**config.mk**
```make
export PLATFORM = ihp-sg13g2
export DESIGN_NAME = glyph_match_ctrl_flat
export DESIGN_NICKNAME = d
export VERILOG_FILES = /design/src/rtl/glyph_match_ctrl_if.sv /design/src/rtl/glyph_match_ctrl.sv /design/src/flat_wrapper.sv
export SDC_FILE = /design/constraint.sdc
export NUM_CORES = 1
export LEC_CHECK = 0
export BUFFER_PORTS_ARGS = -buffer_cell sg13g2_buf_2
export CORE_UTILIZATION = 38
export CTS_CLUSTER_SIZE = 8
export DETAILED_ROUTE_END_ITERATION = 7
export PLACE_DENSITY = 0.64
export SLEW_MARGIN = 20
export SYNTH_ARGS = -nofsm -noshare
export SYNTH_HDL_FRONTEND = slang
export SYNTH_SLANG_ARGS = --single-unit
export TNS_END_PERCENT = 50
```
**constraint.sdc**
```tcl
create_clock -name clk -period 8.5 [get_ports clk]
set_input_delay 0.425 -clock clk [delete_from_list [all_inputs] [get_ports clk]]
set_output_delay 0.425 -clock clk [all_outputs]
set_load 0.005 [all_outputs]
```
**src/rtl/glyph_match_ctrl_if.sv**
```systemverilog
// Handshake and memory-port bundle between the glyph matcher and its image/ROM environment.
// master = the matcher itself, slave = the surrounding image buffer, glyph ROMs and requester.
interface glyph_match_ctrl_if;
    logic        start;
    logic [15:0] img_row;
    logic [15:0] rom_row;
    logic [3:0]  img_addr;
    logic [3:0]  rom_addr;
    logic [3:0]  rom_sel;
    logic        busy;
    logic        done;
    logic [3:0]  digit;
    logic [8:0]  score;

    modport master (
        input  start, img_row, rom_row,
        output img_addr, rom_addr, rom_sel, busy, done, digit, score
    );

    modport slave (
        output start, img_row, rom_row,
        input  img_addr, rom_addr, rom_sel, busy, done, digit, score
    );
endinterface

```
**src/rtl/glyph_match_ctrl.sv**
```systemverilog
// Scans a 16x16 image against NUM_GLYPHS glyph ROMs, one row per cycle, and reports
// the glyph with the highest matching-pixel count (first one wins on ties).
module glyph_match_ctrl #(
    parameter int NUM_GLYPHS = 10,
    parameter int MIN_SCORE  = 200
) (
    input  logic                clk,
    input  logic                rst_n,
    glyph_match_ctrl_if.master  bus
);
    typedef enum logic [1:0] {IDLE, SCAN, DONE} state_t;

    localparam logic [3:0] LAST_SEL  = 4'(NUM_GLYPHS - 1);
    localparam logic [9:0] MIN_SCORE_W = 10'(MIN_SCORE);
    localparam logic [3:0] NO_MATCH  = 4'hF;

    state_t      state_reg;
    logic [3:0]  rom_addr_reg;
    logic [3:0]  rom_sel_reg;
    logic [8:0]  acc_reg;
    logic [8:0]  best_score_reg;
    logic [3:0]  best_idx_reg;
    logic [8:0]  score_reg;
    logic [3:0]  digit_reg;
    logic        busy_reg;
    logic        done_reg;

    logic [15:0] match_bits;
    logic [4:0]  row_match;
    logic [8:0]  glyph_total;
    logic [8:0]  best_score_next;
    logic [3:0]  best_idx_next;
    logic        last_row;

    genvar gi;
    generate
        for (gi = 0; gi < 16; gi++) begin : g_match
            assign match_bits[gi] = ~(bus.img_row[gi] ^ bus.rom_row[gi]);
        end
    endgenerate

    always_comb begin
        row_match = '0;
        for (int i = 0; i < 16; i++) begin
            row_match = row_match + 5'(match_bits[i]);
        end
    end

    assign glyph_total = acc_reg + {4'b0, row_match};
    assign last_row    = (rom_addr_reg == 4'd15) && (rom_sel_reg == LAST_SEL);

    // Final row of each glyph is folded in combinationally so the last glyph
    // can be judged on the same edge that leaves SCAN.
    always_comb begin
        best_score_next = best_score_reg;
        best_idx_next   = best_idx_reg;
        if ((rom_addr_reg == 4'd15) && (glyph_total > best_score_reg)) begin
            best_score_next = glyph_total;
            best_idx_next   = rom_sel_reg;
        end
    end

    always_ff @(posedge clk or negedge rst_n) begin
        if (!rst_n) begin
            state_reg      <= IDLE;
            rom_addr_reg   <= '0;
            rom_sel_reg    <= '0;
            acc_reg        <= '0;
            best_score_reg <= '0;
            best_idx_reg   <= NO_MATCH;
            score_reg      <= '0;
            digit_reg      <= NO_MATCH;
            busy_reg       <= 1'b0;
            done_reg       <= 1'b0;
        end else begin
            case (state_reg)
                IDLE: begin
                    done_reg     <= 1'b0;
                    rom_addr_reg <= '0;
                    rom_sel_reg  <= '0;
                    if (bus.start) begin
                        state_reg      <= SCAN;
                        busy_reg       <= 1'b1;
                        acc_reg        <= '0;
                        best_score_reg <= '0;
                        best_idx_reg   <= NO_MATCH;
                    end
                end
                SCAN: begin
                    rom_addr_reg   <= rom_addr_reg + 4'd1;
                    best_score_reg <= best_score_next;
                    best_idx_reg   <= best_idx_next;
                    if (rom_addr_reg == 4'd15) begin
                        acc_reg     <= '0;
                        rom_sel_reg <= rom_sel_reg + 4'd1;
                    end else begin
                        acc_reg <= glyph_total;
                    end
                    if (last_row) begin
                        state_reg   <= DONE;
                        done_reg    <= 1'b1;
                        rom_sel_reg <= '0;
                        score_reg   <= best_score_next;
                        digit_reg   <= ({1'b0, best_score_next} >= MIN_SCORE_W) ? best_idx_next : NO_MATCH;
                    end
                end
                DONE: begin
                    state_reg <= IDLE;
                    done_reg  <= 1'b0;
                    busy_reg  <= 1'b0;
                end
                default: begin
                    state_reg <= IDLE;
                    done_reg  <= 1'b0;
                    busy_reg  <= 1'b0;
                end
            endcase
        end
    end

    assign bus.rom_addr = rom_addr_reg;
    assign bus.img_addr = rom_addr_reg;
    assign bus.rom_sel  = rom_sel_reg;
    assign bus.busy     = busy_reg;
    assign bus.done     = done_reg;
    assign bus.digit    = digit_reg;
    assign bus.score    = score_reg;
endmodule

```
**src/flat_wrapper.sv**
```systemverilog
// flat-port wrapper written by rule: the top's interface ports become plain ports
module glyph_match_ctrl_flat 
#(
    parameter int NUM_GLYPHS = 10,
    parameter int MIN_SCORE  = 200
)
  (clk, rst_n, bus_start, bus_img_row, bus_rom_row, bus_img_addr, bus_rom_addr, bus_rom_sel, bus_busy, bus_done, bus_digit, bus_score);
  glyph_match_ctrl_if bus_i ();
  input  logic clk;
  input  logic rst_n;
  input wire logic [$bits(bus_i.start)-1:0] bus_start;
  input wire logic [$bits(bus_i.img_row)-1:0] bus_img_row;
  input wire logic [$bits(bus_i.rom_row)-1:0] bus_rom_row;
  output wire logic [$bits(bus_i.img_addr)-1:0] bus_img_addr;
  output wire logic [$bits(bus_i.rom_addr)-1:0] bus_rom_addr;
  output wire logic [$bits(bus_i.rom_sel)-1:0] bus_rom_sel;
  output wire logic [$bits(bus_i.busy)-1:0] bus_busy;
  output wire logic [$bits(bus_i.done)-1:0] bus_done;
  output wire logic [$bits(bus_i.digit)-1:0] bus_digit;
  output wire logic [$bits(bus_i.score)-1:0] bus_score;
  assign bus_i.start = bus_start;
  assign bus_i.img_row = bus_img_row;
  assign bus_i.rom_row = bus_rom_row;
  assign bus_img_addr = bus_i.img_addr;
  assign bus_rom_addr = bus_i.rom_addr;
  assign bus_rom_sel = bus_i.rom_sel;
  assign bus_busy = bus_i.busy;
  assign bus_done = bus_i.done;
  assign bus_digit = bus_i.digit;
  assign bus_score = bus_i.score;
  glyph_match_ctrl #(.NUM_GLYPHS(NUM_GLYPHS), .MIN_SCORE(MIN_SCORE)) u_core (.clk(clk), .rst_n(rst_n), .bus(bus_i));
endmodule
```
**ihp-sg13g2_excerpts/config.mk**
```make
# Excerpt of ihp-sg13g2/config.mk
# A value set with ?= is a default, which the design's own settings replace.
export DONT_USE_CELLS += \
sg13g2_lgcp_1 \
sg13g2_sighold \
sg13g2_slgcp_1 \
sg13g2_dfrbp_2
export CORE_MARGIN ?= 17.5
export PLACE_DENSITY ?= 0.65
export MIN_ROUTING_LAYER    ?= Metal2
export MAX_ROUTING_LAYER    ?= Metal5
```
**ihp-sg13g2_excerpts/tech.lef**
```lef
# Excerpt of ihp-sg13g2/lef/sg13g2_tech.lef
LAYER Metal2
  TYPE ROUTING ;
  DIRECTION VERTICAL ;
  PITCH 0.48 ;
  WIDTH 0.20 ;
END Metal2
LAYER Metal3
  TYPE ROUTING ;
  DIRECTION HORIZONTAL ;
  PITCH 0.42 ;
  WIDTH 0.20 ;
END Metal3
LAYER Metal4
  TYPE ROUTING ;
  DIRECTION VERTICAL ;
  PITCH 0.48 ;
  WIDTH 0.20 ;
END Metal4
LAYER Metal5
  TYPE ROUTING ;
  DIRECTION HORIZONTAL ;
  PITCH 0.42 ;
  WIDTH 0.20 ;
END Metal5
# Excerpt of ihp-sg13g2/lef/sg13g2_stdcell.lef
SITE CoreSite
  CLASS CORE ;
  SIZE 0.48 BY 3.78 ;
END CoreSite
```
**ihp-sg13g2_excerpts/setRC.tcl**
```tcl
# Excerpt of ihp-sg13g2/setRC.tcl
# kohm/um and pF/um, for estimates until the routed wires are extracted.
set_layer_rc -layer Metal2 -resistance 2.53519E-03 -capacitance 1.69121E-04
set_layer_rc -layer Metal3 -resistance 1.54329E-03 -capacitance 1.82832E-04
set_layer_rc -layer Metal4 -resistance 6.31424E-04 -capacitance 1.66454E-04
set_layer_rc -layer Metal5 -resistance 6.84051E-04 -capacitance 8.57431E-05
set_wire_rc -signal -resistance 2.07259E-03 -capacitance 1.73072E-04
set_wire_rc -clock -resistance 2.48603E-03 -capacitance 1.44812E-04
```
**ihp-sg13g2_excerpts/cells.lib**
```liberty
/* Parts of the Liberty data used for synthesis and timing (excerpt, values as in the source).
   Cells: for some kinds of gate, the type with the most total area after synthesis of the first
   run. It also covers part of the worst setup path after synthesis of the first run. Some of that
   path's arcs have their delay table, in full. Of an arc's conditions, only those that set its
   delay on the path are kept. The other tables are samples, cut to their first index points.
   Everything else is left out. */
/* ihp-sg13g2/lib/sg13g2_stdcell_typ_1p20V_25C.lib */
library (sg13g2_stdcell_typ_1p20V_25C) {
  delay_model : table_lookup;
  capacitive_load_unit (1,pf);
  leakage_power_unit : "1pW";
  time_unit : "1ns";
  voltage_unit : "1V";
  input_threshold_pct_fall : 50;
  input_threshold_pct_rise : 50;
  nom_temperature : 25;
  nom_voltage : 1.2;
  output_threshold_pct_fall : 50;
  output_threshold_pct_rise : 50;
  slew_lower_threshold_pct_fall : 20;
  slew_lower_threshold_pct_rise : 20;
  slew_upper_threshold_pct_fall : 80;
  slew_upper_threshold_pct_rise : 80;
  operating_conditions (sg13g2_stdcell_typ_1p20V_25C) {
    process : 1;
    temperature : 25;
    voltage : 1.2;
  }
  lu_table_template (TIMING_DELAY_7x7ds1) {
    variable_1 : input_net_transition;
    variable_2 : total_output_net_capacitance;
  }
  power_lut_template (passive_POWER_7x1ds1) {
    variable_1 : input_transition_time;
  }
  cell (sg13g2_a221oi_1) {
    area : 14.5152;
    pin (Y) {
      direction : "output";
      function : "!((A1*A2)+(B1*B2)+C1)";
      max_capacitance : 0.3;
      timing () {
        related_pin : "A2";
        timing_sense : negative_unate;
        timing_type : combinational;
        when : "(A1 * B1 * !B2 * !C1)";
        cell_rise (TIMING_DELAY_7x7ds1) {
          index_1 ("0.0186, 0.0966, 0.174, 0.3294, 0.6408, 1.263, 2.5074");
          index_2 ("0.001, 0.0234, 0.039, 0.0648, 0.108, 0.18, 0.3");
          values ( \
            "0.118621, 0.318279, 0.455509, 0.682144, 1.06126, 1.69295, 2.74547", \
            "0.148888, 0.349803, 0.48724, 0.714417, 1.09371, 1.72585, 2.77782", \
            "0.16945, 0.373222, 0.510878, 0.738071, 1.11769, 1.74922, 2.80309", \
            "0.200227, 0.415539, 0.554807, 0.782205, 1.16219, 1.79458, 2.84683", \
            "0.241427, 0.486626, 0.633852, 0.867223, 1.24912, 1.88153, 2.93511", \
            "0.2868, 0.592015, 0.759565, 1.01333, 1.41199, 2.05194, 3.10514", \
            "0.339234, 0.742133, 0.949066, 1.24206, 1.68704, 2.36914, 3.44898" \
          );
        }
      }
    }
    pin (A1) {
      direction : "input";
      capacitance : 0.00296655;
      rise_capacitance : 0.00294125;
      fall_capacitance : 0.00299185;
    }
    pin (A2) {
      direction : "input";
      capacitance : 0.00300247;
      rise_capacitance : 0.00305076;
      fall_capacitance : 0.00295419;
    }
    pin (B1) {
      direction : "input";
      capacitance : 0.00292453;
      rise_capacitance : 0.00291621;
      fall_capacitance : 0.00293285;
    }
    pin (B2) {
      direction : "input";
      capacitance : 0.00302059;
      rise_capacitance : 0.00308525;
      fall_capacitance : 0.00295594;
    }
    pin (C1) {
      direction : "input";
      capacitance : 0.0028559;
      rise_capacitance : 0.00293337;
      fall_capacitance : 0.00277843;
    }
  }
  cell (sg13g2_and4_2) {
    area : 16.3296;
    pin (X) {
      direction : "output";
      function : "(A*B*C*D)";
      max_capacitance : 0.6;
      timing () {
        related_pin : "D";
        timing_sense : positive_unate;
        timing_type : combinational;
        cell_rise (TIMING_DELAY_7x7ds1) {
          index_1 ("0.0186, 0.0966, 0.174, 0.3294, 0.6408, 1.263, 2.5074");
          index_2 ("0.001, 0.0468, 0.078, 0.1296, 0.216, 0.36, 0.6");
          values ( \
            "0.16799, 0.266941, 0.314442, 0.387928, 0.509749, 0.708489, 1.0411", \
            "0.1966, 0.295924, 0.343739, 0.417784, 0.538429, 0.738523, 1.07079", \
            "0.218312, 0.318436, 0.366087, 0.440165, 0.56105, 0.760889, 1.09361", \
            "0.252832, 0.35552, 0.403629, 0.478143, 0.599036, 0.798832, 1.13134", \
            "0.306838, 0.415002, 0.4644, 0.538597, 0.659594, 0.859599, 1.19227", \
            "0.383453, 0.502926, 0.553567, 0.629666, 0.751062, 0.950741, 1.28347", \
            "0.485595, 0.62629, 0.683185, 0.76286, 0.88849, 1.08699, 1.41888" \
          );
        }
      }
    }
    pin (A) {
      direction : "input";
      capacitance : 0.00237367;
      rise_capacitance : 0.00236495;
      fall_capacitance : 0.0023824;
    }
    pin (B) {
      direction : "input";
      capacitance : 0.00249258;
      rise_capacitance : 0.00253172;
      fall_capacitance : 0.00245345;
    }
    pin (C) {
      direction : "input";
      capacitance : 0.00249039;
      rise_capacitance : 0.00253879;
      fall_capacitance : 0.00244199;
    }
    pin (D) {
      direction : "input";
      capacitance : 0.0024971;
      rise_capacitance : 0.00255491;
      fall_capacitance : 0.00243929;
    }
  }
  cell (sg13g2_dfrbpq_1) {
    area : 48.9888;
    cell_leakage_power : 510.516;
    pin (Q) {
      direction : "output";
      function : "IQ";
      max_capacitance : 0.3;
    }
    pin (CLK) {
      direction : "input";
      capacitance : 0.00276968;
      rise_capacitance : 0.00296935;
      fall_capacitance : 0.00253673;
      internal_power () {
        rise_power (passive_POWER_7x1ds1) {
          index_1 ("0.0186, 0.0966, 0.174");
          values ( \
            "0.0110468, 0.0106605, 0.0106869" \
          );
        }
      }
    }
    pin (D) {
      direction : "input";
      capacitance : 0.00141962;
      rise_capacitance : 0.00140953;
      fall_capacitance : 0.00142972;
    }
    pin (RESET_B) {
      direction : "input";
      capacitance : 0.00508666;
      rise_capacitance : 0.00509659;
      fall_capacitance : 0.00507838;
    }
    ff (IQ,IQN) {
      clear : "RESET_B'";
      clocked_on : "CLK";
      next_state : "D";
    }
  }
  cell (sg13g2_mux2_1) {
    area : 18.144;
    cell_leakage_power : 246.339;
    pin (X) {
      direction : "output";
      function : "(!S*A0)+(S*A1)";
      max_capacitance : 0.3;
      timing () {
        related_pin : "A1";
        timing_sense : positive_unate;
        timing_type : combinational;
        cell_fall (TIMING_DELAY_7x7ds1) {
          index_1 ("0.0186, 0.0966, 0.174, 0.3294, 0.6408, 1.263, 2.5074");
          index_2 ("0.001, 0.0234, 0.039, 0.0648, 0.108, 0.18, 0.3");
          values ( \
            "0.0969935, 0.171768, 0.209285, 0.267736, 0.364094, 0.52397, 0.790293", \
            "0.128675, 0.204437, 0.242149, 0.300674, 0.397011, 0.557194, 0.823168", \
            "0.152699, 0.230586, 0.268573, 0.327502, 0.423945, 0.58401, 0.850178", \
            "0.188545, 0.271794, 0.310339, 0.370033, 0.467021, 0.627078, 0.893433", \
            "0.239042, 0.332715, 0.372456, 0.432614, 0.529993, 0.690466, 0.957403", \
            "0.306832, 0.41617, 0.459313, 0.521213, 0.618894, 0.779639, 1.04617", \
            "0.400154, 0.532625, 0.581955, 0.649399, 0.748703, 0.910653, 1.17651" \
          );
        }
      }
    }
    pin (A0) {
      direction : "input";
      capacitance : 0.00278055;
      rise_capacitance : 0.00282301;
      fall_capacitance : 0.00273808;
    }
    pin (A1) {
      direction : "input";
      capacitance : 0.00288461;
      rise_capacitance : 0.0029269;
      fall_capacitance : 0.00284232;
    }
    pin (S) {
      direction : "input";
      capacitance : 0.00505031;
      rise_capacitance : 0.00509659;
      fall_capacitance : 0.00500403;
    }
  }
  cell (sg13g2_xnor2_1) {
    area : 14.5152;
    cell_leakage_power : 194.767;
    pin (Y) {
      direction : "output";
      function : "!(A^B)";
      max_capacitance : 0.3;
    }
    pin (A) {
      direction : "input";
      capacitance : 0.00562179;
      rise_capacitance : 0.00565498;
      fall_capacitance : 0.0055886;
    }
    pin (B) {
      direction : "input";
      capacitance : 0.00508831;
      rise_capacitance : 0.00510961;
      fall_capacitance : 0.00506701;
    }
  }
}
```
After elaboration in Yosys (flattened, before gate mapping):

Cells that the tools add are included.
W data, S select, Z words.

* add/sub/neg operators: 18
* $lt $le $gt $ge: 2
* eq/ne operators: 6
* mux-type cells: 20
* bitwise gates (word level): 33
* reductions and logical operators: 9

Operators by type and width (count)
* $add A5 B1 Y5: 14
* $pmux W9 S2: 2
* $mux W9: 3
* $pmux W4 S2: 3
* $mux W4: 5
* $not A1 Y1: 17
* $xor A1 B1 Y1: 16
* $reduce_and A2 Y1: 5
* $add A9 B5 Y9: 1
* $ge A9 B8 Y1 const B: 1
* $gt A9 B9 Y1: 1
* $add A4 B1 Y4 const B: 2
* $eq A4 B4 Y1 const B: 2
* $mux W2: 2
* $pmux W2 S2: 1
* $mux W1: 3
* $ne A3 B1 Y1 const B: 1
* $add A1 B1 Y2: 1
* $eq A2 B1 Y1 const B: 1
* $logic_and A1 B1 Y1: 2
* $logic_not A2 Y1: 1
* $ne A2 B1 Y1 const B: 1
* $ne A2 B2 Y1 const B: 1
* $pmux W1 S2: 1
* $reduce_bool A2 Y1: 1

* register bits after elaboration: 47
* bits of input ports: 35
* output and inout bits: 27
* logic and storage cells: 98

Longest topological paths before layout:

Gate-level depths: netlist of the first run.

* depth in word-level cells: 23
* gate-level depth with buffers: 25
* depth with buffers taken out: 19

Least setup slack after synthesis of the first run:

Ideal clock, no wire load.

* path type: input -> register
* start: in bus_img_row[1]
* end: reg u_core.score_reg[6], in the netlist u_core.bus.score[6]
* setup time: 0.122 ns
* arrival time: 3.788 ns
* required time: 8.378 ns
* slack: 4.590 ns
* cell stages on the path: 24
* buffers on the path: 5
* cells stage by stage: xor2_1 xnor2_1 xor2_1 nand3_1 buf_4 a221oi_1 or3_1 and4_2 nand3_1 a21o_1 and2_1 buf_4 a221oi_1 nand3_1 or4_1 buf_4 mux2_1 a221oi_1 a22oi_1 nand4_1 buf_4 buf_4 mux2_1 mux2_1

* longest elaborated chain between the ends: 21

Ends and longest elaborated chain
* from (decl): line flat_wrapper.sv:12 `input wire logic [$bits(bus_i.img_row)-1:0] bus_img_row;`
* $xor A1 B1 Y1 *: line glyph_match_ctrl.sv:38 `assign match_bits[gi] = ~(bus.img_row[gi] ^ bus.rom_row[gi]);`
* $not A1 Y1 *: line glyph_match_ctrl.sv:38
* $add A1 B1 Y2 *: line glyph_match_ctrl.sv:45 `row_match = row_match + 5'(match_bits[i]);`
* $add A5 B1 Y5 * (14 in series): line glyph_match_ctrl.sv:45
* $add A9 B5 Y9 *: line glyph_match_ctrl.sv:49 `assign glyph_total = acc_reg + {4'b0, row_match};`
* $gt A9 B9 Y1: line glyph_match_ctrl.sv:57 `if ((rom_addr_reg == 4'd15) && (glyph_total > best_score_reg)) begin`
* $logic_and A1 B1 Y1: line glyph_match_ctrl.sv:57
* $mux W9 *: line glyph_match_ctrl.sv:57
* to (signal assigned): line glyph_match_ctrl.sv:103 `score_reg <= best_score_next;`
* to (decl): line glyph_match_ctrl.sv:23 `logic [8:0] score_reg;`

Every way passes the cells marked *; elsewhere a longest branch is shown, timed or not.
A chain may end at the register's enable or synchronous reset.

Final worst setup path of the first run:

* start: in bus_img_row[10]
* end: reg u_core.digit_reg[2], in the netlist u_core.bus.digit[2]

* longest elaborated chain between the ends: 14
* elaborated cells between the ends (all ways): 15
* classes of those cells: add/sub (7); order compare (2); mux (3); bitwise (2); reduce/logical (1)

Ends and longest elaborated chain
* $xor A1 B1 Y1 *: line glyph_match_ctrl.sv:38
* $not A1 Y1 *: line glyph_match_ctrl.sv:38
* $add A5 B1 Y5 * (6 in series): line glyph_match_ctrl.sv:45
* $add A9 B5 Y9 *: line glyph_match_ctrl.sv:49
* $gt A9 B9 Y1: line glyph_match_ctrl.sv:57
* $logic_and A1 B1 Y1: line glyph_match_ctrl.sv:57
* $mux W9: line glyph_match_ctrl.sv:57
* $ge A9 B8 Y1: line glyph_match_ctrl.sv:104 `digit_reg <= ({1'b0, best_score_next} >= MIN_SCORE_W) ? best_idx_next : NO_MATCH;`
* $mux W4 *: line glyph_match_ctrl.sv:104
* to (signal assigned): line glyph_match_ctrl.sv:104
* to (decl): line glyph_match_ctrl.sv:24 `logic [3:0] digit_reg;`

Marked as above.

The excerpt's cells in the synthesized netlist of the first run:

Cells by type
* dfrbpq_1: count 47, total area 2302.5 µm²
* mux2_1: count 44, total area 798.3 µm²
* xnor2_1: count 41, total area 595.1 µm²
* a221oi_1: count 18, total area 261.3 µm²
* and4_2: count 1, total area 16.3 µm²
* types not in the excerpt (30): count 433, total area 3978.4 µm²
* total: count 584, total area 7952.0 µm²

Cell delays on the worst setup path before layout of the first run:

Ideal clock, no wire load.

* path type: input -> register
* input arrival: 0.4250 ns

Arc by arc
* xor2_1: timing arc A to X, transitions rise to rise, slew at the input 0.0000 ns, fanout 6, load 0.0209 pF, cell delay 0.1820 ns, output arrival 0.6070 ns
* xnor2_1: timing arc A to Y, transitions rise to rise, slew at the input 0.1984 ns, fanout 4, load 0.0174 pF, cell delay 0.2133 ns, output arrival 0.8203 ns
* xor2_1: timing arc A to X, transitions rise to rise, slew at the input 0.1918 ns, fanout 3, load 0.0116 pF, cell delay 0.2006 ns, output arrival 1.0209 ns
* nand3_1: timing arc A to Y, transitions rise to fall, slew at the input 0.1356 ns, fanout 1, load 0.0036 pF, cell delay 0.0955 ns, output arrival 1.1164 ns
* buf_4: timing arc A to X, transitions fall to fall, slew at the input 0.0737 ns, fanout 8, load 0.0232 pF, cell delay 0.1044 ns, output arrival 1.2208 ns
* a221oi_1: timing arc A1 to Y, transitions fall to rise, slew at the input 0.0342 ns, fanout 4, load 0.0126 pF, cell delay 0.2160 ns, output arrival 1.4369 ns
* or3_1: timing arc A to X, transitions rise to rise, slew at the input 0.2246 ns, fanout 1, load 0.0026 pF, cell delay 0.1514 ns, output arrival 1.5883 ns
* and4_2: timing arc D to X, transitions rise to rise, slew at the input 0.0312 ns, fanout 4, load 0.0119 pF, cell delay 0.1961 ns, output arrival 1.7844 ns
* nand3_1: timing arc B to Y, transitions rise to fall, slew at the input 0.0598 ns, fanout 3, load 0.0084 pF, cell delay 0.1131 ns, output arrival 1.8975 ns
* a21o_1: timing arc A2 to X, transitions fall to fall, slew at the input 0.1023 ns, fanout 2, load 0.0054 pF, cell delay 0.1462 ns, output arrival 2.0437 ns
* and2_1: timing arc A to X, transitions fall to fall, slew at the input 0.0351 ns, fanout 1, load 0.0036 pF, cell delay 0.0699 ns, output arrival 2.1136 ns
* buf_4: timing arc A to X, transitions fall to fall, slew at the input 0.0241 ns, fanout 5, load 0.0219 pF, cell delay 0.0796 ns, output arrival 2.1932 ns
* a221oi_1: timing arc A1 to Y, transitions fall to rise, slew at the input 0.0318 ns, fanout 2, load 0.0057 pF, cell delay 0.1535 ns, output arrival 2.3466 ns
* nand3_1: timing arc B to Y, transitions rise to fall, slew at the input 0.1410 ns, fanout 4, load 0.0170 pF, cell delay 0.1979 ns, output arrival 2.5445 ns
* or4_1: timing arc C to X, transitions fall to fall, slew at the input 0.1694 ns, fanout 1, load 0.0036 pF, cell delay 0.2220 ns, output arrival 2.7665 ns
* buf_4: timing arc A to X, transitions fall to fall, slew at the input 0.0453 ns, fanout 8, load 0.0283 pF, cell delay 0.0943 ns, output arrival 2.8608 ns
* mux2_1: timing arc S to X, transitions fall to fall, slew at the input 0.0370 ns, fanout 2, load 0.0058 pF, cell delay 0.1296 ns, output arrival 2.9904 ns
* a221oi_1: timing arc A2 to Y, transitions fall to rise, slew at the input 0.0436 ns, fanout 1, load 0.0032 pF, cell delay 0.1475 ns, output arrival 3.1379 ns
* a22oi_1: timing arc A2 to Y, transitions rise to fall, slew at the input 0.1108 ns, fanout 1, load 0.0029 pF, cell delay 0.0913 ns, output arrival 3.2292 ns
* nand4_1: timing arc C to Y, transitions fall to rise, slew at the input 0.0535 ns, fanout 1, load 0.0039 pF, cell delay 0.0564 ns, output arrival 3.2856 ns
* buf_4: timing arc A to X, transitions rise to rise, slew at the input 0.0440 ns, fanout 7, load 0.0316 pF, cell delay 0.1095 ns, output arrival 3.3951 ns
* buf_4: timing arc A to X, transitions rise to rise, slew at the input 0.0490 ns, fanout 10, load 0.0461 pF, cell delay 0.1241 ns, output arrival 3.5192 ns
* mux2_1: timing arc S to X, transitions rise to fall, slew at the input 0.0627 ns, fanout 1, load 0.0028 pF, cell delay 0.1629 ns, output arrival 3.6821 ns
* mux2_1: timing arc A1 to X, transitions fall to fall, slew at the input 0.0373 ns, fanout 1, load 0.0014 pF, cell delay 0.1060 ns, output arrival 3.7882 ns

* arrival time: 3.7882 ns
* required time: 8.3782 ns
* slack: 4.5901 ns

==> metrics.md, run 1 <==
| Metric | Value |
|---|---|
| RSZ-0062 raised after global routing | `no` |
| Max frequency | `204 MHz` |
| ANT nets after route | `0` |
| Leakage | `765 nW` |
| Final hold violation count | `0` |
| Cell taking the most area after synthesis | `dfrbpq_1` |
| VDD IR-drop max | `a little under 2000 uV` |
| Cell area after synthesis | `just under 8000 sq um` |
| DR vias | `approximately 4.2k` |
| Syn_nets | `a little over 600` |
| Status | `complete, no violations` |
| Tot GR Track Use | `under 10%` |
| Power per Cell Area | `146 nW/um^2` |
| Crit path cell chain | `buf_2, xnor2_1, xnor2_1, buf_1, xnor2_1, xnor2_1, a221oi_1, a21oi_1, xnor2_1, nand3b_1, a221oi_1, nor2_1, a221oi_1, nand3_1, or4_1, mux2_1, a221oi_1, a22oi_1, nand4_1, buf_1, buf_1, mux2_1, mux2_1` |
| Metal3 WL | `6440 um` |
| DP Wirelength | `12200 um` |
| Syn Inst Count | `between 500 and 600` |
| Final Non-Filler Cells | `approximately 640` |
| Max_slew headroom | `79.6%` |
| Inserted Diodes | `0` |
| Die height | `180 um` |
| Well Taps | `0` |
| Worst-path clk slew | `around 30 ps` |
| Fraction of layout cells with a size suffix above 1 | `12.4%` |
| Hold Path Class | `flip-flop to flip-flop` |
| Core Area | `20100 sq um` |
| CTS Root Cell | `buf_8` |
| Final GP Congestion | `0.516` |
| TritonCTS clock tree | `done` |
| Max-fanout violation count | `0` |
| Crit share post-route | `57.6%` |
| Register area share after synthesis | `between 20% and 30%` |
| First-pass GRT wire length | `between 20000 and 25000 um` |
| Final setup TNS | `0 ps` |
| CP max stage cell | `a221oi_1` |
| Synth Warn # | `1` |
| Largest net degree at the start of global routing | `9` |
| Max Slew Vio Count | `0` |
| CTS Hold Buffers Added | `0` |
| DRT Pass-1 Iters | `4` |
| Port-buffer cells | `61` |
| Total die area | `32300 sq um` |
| Final net count | `672` |
| Io pins | `62` |
| Metal2 wire length | `8480 um` |
| Setup Viol. Count Final | `0` |
| Synth unique cells | `35` |
| Detailed Route Iter0 Violations | `~230` |
| Gr ovfl total | `0` |
| Crit path max-delay family | `compound AO/OA/AOI/OAI gates` |
| Vias in the first global route | `roughly 4.1k` |
| CP bufs+invs | `4` |
| Max clock buf depth | `2` |
| Row cnt | `37` |
| Initial antenna violation count | `0` |
| Clock Latency Late Sink | `roughly 170 ps` |
| Number of CTS-inserted buffers | `9` |
| Total wire length | `15200 um` |
| CP Capture Type | `flip-flop` |
| Post-placement cell count | `626` |
| Setup Skew | `approximately 3.7 ps` |
| Crit Path Category | `input port to flip-flop` |
| CTS HTree Levels | `3` |
| Crit path DAT | `4950 ps` |
| Syn-to-layout area delta | `7.23%` |
| Vias per cell | `6.64` |
| Min Tclk post-route | `4900 ps` |
| Critical path startpoint category | `input port` |
| Initial Util | `39.5%` |
| Max cap viols | `0` |
| Post-CTS sizing | `0` |
| Synth top area share | `29.0%` |
| Post-CTS Setup Inserts | `0` |
| Tot Pwr | `1.24 mW` |
| Clock Sinks | `47` |
| DRC errors left | `0` |
| Most frequent cells in the layout | `buf_2 (61), nand2_1 (53), nor2_1 (48)` |
| Worst hold slack | `286 ps` |
| Most used cell, CP | `xnor2_1` |
| Synth Register Bits | `47` |
| Syn_area_per_cell | `13.6 sq um` |
| Largest cells by area after synthesis | `dfrbpq_1 (29%), mux2_1 (10%), xnor2_1 (7.5%)` |
| Most common library cell in the layout ignoring fill and taps | `buf_2` |
| Fin util | `between 40% and 50%` |
| Least-Margin Pin Slew | `slightly above 500 ps` |
| Worst EP required | `8550 ps` |
| Average routed wire per standard cell | `23.9 um` |
| Metal4 wire len | `just over 300 um` |
| Die width | `180 um` |
| Peak fanout along the critical path | `8` |
| CP max stage delay | `410 ps` |
layout make-up:
| type | instances | area (sq um) |
|---|---|---|
| timing repair buffer | 82 | 706 |
| inverter | 36 | 196 |
| sequential | 47 | 2300 |
| fill | 1252 | 11600 |
| clock inverter | 1 | 5.44 |
| multi-input combinational | 461 | 5110 |
| clock buffer | 9 | 212 |
cell families (layout without fill, tap and decap cells):
family                    count (synthesis)  after routing  synth area share, %
DFF                                      47             47                 29.0
muxes                                    44             44                 10.0
AOI/OAI and AO/OA                       125            125                 16.7
and+or+nand+nor                         235            235                 27.1
buffers and inverters                    76            128                 6.85
xor gates and xnor gates                 57             57                 10.4
through the flow:
| stage | worst slack (ps) | instance area [sq um] |
|---|---|---|
| final | 3600 | 8530 |
| after global routing | 3150 | 8530 |
| after CTS | 3630 | 8530 |
| after detailed placement | 3460 | 8310 |
| after global placement | 3660 | 8310 |
| after floorplan | 4590 | 7950 |
cell usage after synthesis, drive strengths merged:
cell type	number
nor2b	6
and4	4
or3	6
a21oi	32
inv	36
dfrbpq	47
a221oi	18
nand3	30
nand2b	6
nor3	22
o21ai	45
or2	5
nand4	13
xnor2	41
nor2	49
xor2	16
buf	40
nor4	16
nand2	53
mux2	44
and2	9
and3	9
nand3b	2
a21o	16
a22oi	14
or4	5
worst register-to-register path, delay by kind of cell, from the launching register on:
kind	cells	stage delay [ps]
DFF	1	230
buffers and inverters	2	450
muxes	4	690
and+or+nand+nor	7	1060
AOI/OAI and AO/OA	3	460
power by group:
| group | total [mW] | switching, mW | internal [mW] |
|---|---|---|---|
| Combinational | 0.675 | 0.382 | 0.293 |
| Sequential | 0.435 | 0.0454 | 0.390 |
| Clock | 0.133 | 0.0538 | 0.0781 |
layer usage:
metal | track usage (%) | share of wire, %
Metal4 | 0 | 2.0
Metal5 | 0 | 0
Metal3 | 9.62 | 42
Metal2 | 16.6 | 56
final timing paths:
| path | startpoint | endpoint | slack [ps] | depth (start not counted) |
|---|---|---|---|---|
| worst max-delay path | bus_img_row[10] | u_core.bus.digit[2] | 3600 | 23 |
| min in group asynchronous | rst_n | u_core.bus.rom_sel[2] | 440 | 1 |
| max in group asynchronous | rst_n | u_core.bus.score[4] | 7350 | 4 |
| worst min-delay path | u_core.bus.busy | u_core.bus.busy | 290 | 2 |
| worst min register to register | u_core.bus.busy | u_core.bus.busy | 290 | 2 |
| worst max register to register | u_core.acc_reg[0] | u_core.bus.digit[2] | 5490 | 16 |
Power figures use the tool's default switching activity.
==> run 2: changes to the inputs <==
==> constraint.sdc (replaced) <==
create_clock -name clk -period 4.58 [get_ports clk]
set_input_delay 0.229 -clock clk [delete_from_list [all_inputs] [get_ports clk]]
set_output_delay 0.229 -clock clk [all_outputs]
set_load 0.005 [all_outputs]
==> run 2 against run 1 <==
- die area is the same
- cell area is 1.2% higher
- sequential power up 85%
==> metrics.md, run 2 (synthesized netlist as in run 1, its figures left out) <==
| Metric | Value |
|---|---|
| DR vias | `4248 (+0.52%)` |
| RSZ-0062 raised after global routing | `no` |
| Logic pwr share | `55.4% (+1.1 points)` |
| Post-placement cell count | `633 (+1.1%)` |
| Clock Sinks | `47 (unchanged)` |
| Inserted Diodes | `0 (unchanged)` |
| Internal power | `1.44 mW (+90%)` |
| Max-fanout violation count | `0 (unchanged)` |
| Filler Cells Inserted | `1272 (+1.6%)` |
| Max clock buf depth | `2 (unchanged)` |
| Well Taps | `0 (unchanged)` |
| CTS Hold Buffers Added | `0 (unchanged)` |
| Clock Latency Late Sink | `170 ps (about the same)` |
| Core Area | `20100 sq um (unchanged)` |
| Critical path startpoint category | `input port` |
| Row cnt | `37 (unchanged)` |
| Average routed wire per standard cell | `23.8 um (-0.74%)` |
| Status | `complete, no violations` |
| VDD IR-drop max | `4470 uV (+130%)` |
| Fraction of layout cells with a size suffix above 1 | `12.6% (+0.21 points)` |
| CP max stage delay | `290 ps (-120 ps)` |
| Min Tclk post-route | `4110 ps` |
| CTS Root Cell | `buf_8` |
| Die height | `180 um (unchanged)` |
| Power per Cell Area | `273 nW/um^2 (+88%)` |
| Crit path DAT | `4160 ps (-790 ps)` |
| Clk pwr share | `10.5% (-0.2 points)` |
| Sw frac | `38.8% (+0.11 points)` |
| Worst hold slack | `270 ps (-15.2 ps)` |
| Post-CTS Setup Inserts | `0 (unchanged)` |
| Most frequent cells in the layout | `buf_2 (64), nand2_1 (53), nor2_1 (48)` |
| Crit Path Category | `input port to flip-flop` |
| Register share of total power | `34.2% (-0.8 points)` |
| Initial Util | `39.5% (unchanged)` |
| Vias per cell | `6.55 (-1.5%)` |
| Peak fanout along the critical path | `8 (unchanged)` |
| ANT nets after route | `0 (unchanged)` |
| Setup Skew | `3.68 ps (+0.00874 ps)` |
| Total die area | `32300 sq um (unchanged)` |
| Crit path cell chain | `buf_2, xnor2_1, xnor2_1, xor2_1, nand3_1, buf_1, and4_1, nor4_2, xnor2_1, a221oi_1, nand3b_1, and2_1, a221oi_1, nand3_1, buf_1, nor3_2, xnor2_1, nor2_1, a22oi_1, nand4_1, nand2b_2, buf_2, mux2_1` |
| Leakage | `756 nW (-1.1%)` |
| Max_slew headroom | `80.7% (+1.2 points)` |
| Final net count | `685 (+1.9%)` |
| Worst-path clk slew | `30 ps (about the same)` |
| TritonCTS clock tree | `done` |
| Worst EP required | `4630 ps (-3920 ps)` |
| Largest net degree at the start of global routing | `9 (unchanged)` |
| Dpl ws | `148 ps (-3310 ps)` |
| CTS HTree Levels | `3 (unchanged)` |
| Dpl cell area | `8360 sq um (+0.63%)` |
| Post-CTS sizing | `0 (unchanged)` |
| Setup Viol. Count Final | `0 (unchanged)` |
| CP bufs+invs | `4 (unchanged)` |
| Die width | `180 um (unchanged)` |
| Gr ovfl total | `0 (unchanged)` |
| Hold Path Class | `input port to flip-flop` |
| DRC errors left | `0 (unchanged)` |
| Least-Margin Pin Slew | `484 ps (-29.0 ps)` |
| Most common library cell in the layout ignoring fill and taps | `buf_2` |
| Final GP Congestion | `0.512 (-0.68%)` |
| DRT Pass-1 Iters | `4 (unchanged)` |
| Io pins | `62 (unchanged)` |
| CP Capture Type | `flip-flop` |
| Initial antenna violation count | `0 (unchanged)` |
| Most used cell, CP | `xnor2_1` |
| Max frequency | `approximately 240 MHz` |
| Final Non-Filler Cells | `649 (+2.0%)` |
| Vias in the first global route | `4319 (+5.5%)` |
| Max Slew Vio Count | `0 (unchanged)` |
| Cell area after layout | `8630 sq um (+1.2%)` |
| First-pass GRT wire length | `25600 um (+3.2%)` |
| CP max stage cell | `xnor2_1` |
| Final setup TNS | `0 ps (unchanged)` |
| Crit share post-route | `around nine tenths` |
| Tot Pwr | `2.36 mW (+90%)` |
| Sw Pwr | `916 uW (+90%)` |
| Detailed Route Iter0 Violations | `325 (+44%)` |
| DP Wirelength | `12500 um (+2.0%)` |
| Max cap viols | `0 (unchanged)` |
| Fin util | `42.8% (+0.50 points)` |
| Total wire length | `15400 um (+1.3%)` |
| Number of CTS-inserted buffers | `9 (unchanged)` |
| Crit path max-delay family | `simple AND/OR/NAND/NOR gates` |
| Tot GR Track Use | `6.55% (+0.18 points)` |
| Syn-to-layout area delta | `8.49%` |
| Final hold violation count | `0 (unchanged)` |
| Final WS setup | `468 ps (-3140 ps)` |
| Port-buffer cells | `61 (unchanged)` |
run 2: cell type report:
class / instances / area (sq um) / area share (%)
clock buffers: 9 / 212 / 2.46
clock inverters: 1 / 5.44 / 0.0631
inverters: 36 / 196 / 2.27
multi-input cells: 461 / 5110 / 59.2
flip-flops and latches: 47 / 2300 / 26.7
repair buffers: 95 / 806 / 9.34
run 2: routing by layer:
metal / vias up / routed length [um] / global-route usage, %
Metal2: 1915 / 8570 / 17.1
Metal1: 2230 / - / -
Metal4: 0 / 408 / 0.0419
Metal3: 103 / 6450 / 9.85
Metal5: - / 0 / 0
run 2: worst paths after layout:
check	from	endpoint	slack, ps	cells after the start
max in group asynchronous	rst_n	u_core.bus.img_addr[2]	3730	3
max reg2reg	u_core.acc_reg[0]	u_core.best_score_reg[2]	1920	16
min reg2reg	u_core.bus.busy	u_core.bus.busy	290	2
max	bus_img_row[0]	u_core.best_score_reg[2]	470	23
min in group asynchronous	rst_n	u_core.bus.rom_sel[1]	310	1
min	bus_start	u_core.bus.busy	270	3
run 2: worst min-delay path: cells and delay by family:
kind                   cells  cell delay (ps)
and+or+nand+nor            1               30
buffers and inverters      1               70
AOI/OAI and AO/OA          1               70
run 2: power by group through the flow:
stage | registers, mW | logic, mW | clock network (mW)
5_1_grt | 0.819 | 1.46 | 0.266
3_5_place_dp | 0.809 | 1.27 | 0
3_3_place_gp | 0.808 | 1.23 | 0
4_1_cts | 0.805 | 1.27 | 0.252
6_report | 0.806 | 1.31 | 0.247
2_1_floorplan | 0.763 | 1.07 | 0
==> run 3: changes to the inputs <==
--- a/config.mk
+++ b/config.mk
@@ -6,10 +6,10 @@
 export NUM_CORES = 1
 export LEC_CHECK = 0
 export BUFFER_PORTS_ARGS = -buffer_cell sg13g2_buf_2
-export CORE_UTILIZATION = 38
+export CORE_UTILIZATION = 55
 export CTS_CLUSTER_SIZE = 8
 export DETAILED_ROUTE_END_ITERATION = 7
-export PLACE_DENSITY = 0.64
+export PLACE_DENSITY = 0.82
 export SLEW_MARGIN = 20
 export SYNTH_ARGS = -nofsm -noshare
 export SYNTH_HDL_FRONTEND = slang
==> run 3 against run 2 <==
- cell area fell by 0.29%
- total power fell by 3.6%
- largest cell class unchanged
- clock power decreased by 34%
- register-to-register slack worse by 220 ps
- sequential share of layout area is 0.079 points higher
- critical path depth did not move
- hold slack lost 63 ps
- die area fell by 25%
- via count up 3.2%
==> metrics.md, run 3 (synthesized netlist as in run 1, its figures left out) <==
| Metric | Value |
|---|---|
| Initial Util | `56.8% (+17 points)` |
| Most common library cell in the layout ignoring fill and taps | `buf_2` |
| Hold Path Class | `input port to flip-flop` |
| Core Area | `14000 sq um (-30%)` |
| DRC errors left | `0 (unchanged)` |
| Post-CTS Setup Inserts | `0 (unchanged)` |
| Max clock buf depth | `2 (unchanged)` |
| Crit Path Category | `input port to flip-flop` |
| Vias per cell | `6.68 (+2.1%)` |
| Peak fanout along the critical path | `8 (unchanged)` |
| Tot GR Track Use | `8.55% (+2.0 points)` |
| Initial antenna violation count | `0 (unchanged)` |
| Row cnt | `31 (-16%)` |
| Clock Latency Late Sink | `230 ps (+60 ps)` |
| Worst EP required | `4690 ps (+60 ps)` |
| DR vias | `4384 (+3.2%)` |
| Fraction of layout cells with a size suffix above 1 | `13.0% (+0.32 points)` |
| Max cap viols | `0 (unchanged)` |
| Average routed wire per standard cell | `23.2 um (-2.4%)` |
| Well Taps | `0 (unchanged)` |
| Gr ovfl total | `0 (unchanged)` |
| Max_slew headroom | `80.9% (+0.16 points)` |
| Crit path DAT | `4380 ps (+220 ps)` |
| CTS Root Cell | `buf_4` |
| Critical path startpoint category | `input port` |
| Final GP Congestion | `0.510 (-0.37%)` |
| Status | `complete, no violations` |
| Total wire length | `15200 um (-1.4%)` |
| Total die area | `24100 sq um (-25%)` |
| Power per Cell Area | `264 nW/um^2 (-3.3%)` |
| CTS Hold Buffers Added | `0 (unchanged)` |
| Metal2 global-route usage | `22.0% (+5.0 points)` |
| DP Wirelength | `12100 um (-3.1%)` |
| Post-CTS sizing | `0 (unchanged)` |
| Syn-to-layout area delta | `8.17%` |
| Die width | `155 um (-14%)` |
| VDD IR-drop max | `8200 uV (+83%)` |
| Setup Skew | `9.14 ps (+5.45 ps)` |
| Detailed Route Iter0 Violations | `310 (-4.6%)` |
| Die height | `155 um (-14%)` |
| Final net count | `692 (+1.0%)` |
| Io pins | `62 (unchanged)` |
| Max Slew Vio Count | `0 (unchanged)` |
| CTS HTree Levels | `3 (unchanged)` |
| Tot Pwr | `2.27 mW (-3.6%)` |
| Clock Sinks | `47 (unchanged)` |
| GRT Metal3 Usage | `13.1% (+3.3 points)` |
| GRT busiest layer | `Metal2` |
| Port-buffer cells | `61 (unchanged)` |
| DRT Pass-1 Iters | `4 (unchanged)` |
| Vias in the first global route | `4263 (-1.3%)` |
| Max-fanout violation count | `0 (unchanged)` |
| ANT nets after route | `0 (unchanged)` |
| Setup Viol. Count Final | `0 (unchanged)` |
| Worst-path clk slew | `50 ps (+20 ps)` |
| Crit share post-route | `93.1% (+3.3 points)` |
| Most frequent cells in the layout | `buf_2 (67), nand2_1 (53), nor2_1 (48)` |
| TritonCTS clock tree | `done` |
| First-pass GRT wire length | `25100 um (-1.8%)` |
| Max frequency | `235 MHz (-3.6%)` |
| Inserted Diodes | `0 (unchanged)` |
| Leakage | `378 nW (-50%)` |
| Min Tclk post-route | `4260 ps (+153 ps)` |
| Largest net degree at the start of global routing | `9 (unchanged)` |
| Filler Cells Inserted | `761 (-40%)` |
| CP Capture Type | `flip-flop` |
| Least-Margin Pin Slew | `480 ps (-3.94 ps)` |
| Global-route Metal4 utilization | `0.0569% (+0.015 points)` |
| Number of CTS-inserted buffers | `9 (unchanged)` |
| Final hold violation count | `0 (unchanged)` |
| Fin util | `61.4% (+19 points)` |
==> run 3: cell count changes in the layout (fill, tap and decap cells not counted), sizes merged <==
cell	change
buf	+7
==> run 3: path summary, 6_finish.rpt <==
check                                       start                        to  slack (ps)  depth (start not counted)
max in group asynchronous                   rst_n         u_core.acc_reg[0]        3640                          4
worst max-delay path              bus_img_row[10]       u_core.bus.digit[1]         320                         23
worst max register to register  u_core.acc_reg[0]       u_core.bus.digit[1]        1700                         16
worst min register to register    u_core.bus.busy           u_core.bus.busy         290                          2
min in group asynchronous                   rst_n  u_core.best_score_reg[8]         250                          1
worst min-delay path                    bus_start           u_core.bus.busy         210                          3
==> run 3: critical path: stages <==
cell	delay, ps
buf_2	60
xnor2_1	190
xor2_1	220
buf_1	170
nor2_1	60
or4_1	220
a221oi_1	220
a21oi_1	230
xnor2_1	210
nand3b_1	180
a221oi_1	290
nor2_1	130
a221oi_1	210
nand3_1	250
or4_1	350
mux2_1	190
a221oi_1	80
a22oi_1	120
nand4_1	170
buf_2	180
buf_2	160
mux2_1	150
mux2_1	120
==> run 3: through the flow <==
stage	hold slack, ps	cells	setup slack (ps)	area [sq um]	TNS [ps]
floorplan	269	584	866	7950	0
global placement	272	634	230	8370	0
detailed placement	273	634	-33.0	8370	-233
CTS	193	644	199	8510	0
global route	218	656	-13.8	8600	-23.4
finish	208	656	316	8600	0
==> run 3: final cells by class <==
type                            instances  area (sq um)  area share [%]
Clock inverter                          1          5.44          0.0633
Inverter                               36           196            2.28
Multi-Input combinational cell        461          5110            59.4
Sequential cell                        47          2300            26.8
Timing Repair Buffer                  102           862            10.0
Clock buffer                            9           131            1.52
==> run 3: report_power, final <==
| group | switching [mW] | internal (mW) |
|---|---|---|
| clock | 0.0886 | 0.0729 |
| combinational | 0.744 | 0.565 |
| sequential | 0.0820 | 0.721 |
| total | 0.915 | 1.36 |
==> run 3: routing by layer <==
layer / vias to the layer above / wire (um) / share of wire, %
Metal2: 2000 / 8230 / 54
Metal1: 2246 / - / -
Metal3: 138 / 6400 / 42
Metal5: - / 0 / 0
Metal4: 0 / 580 / 3.8
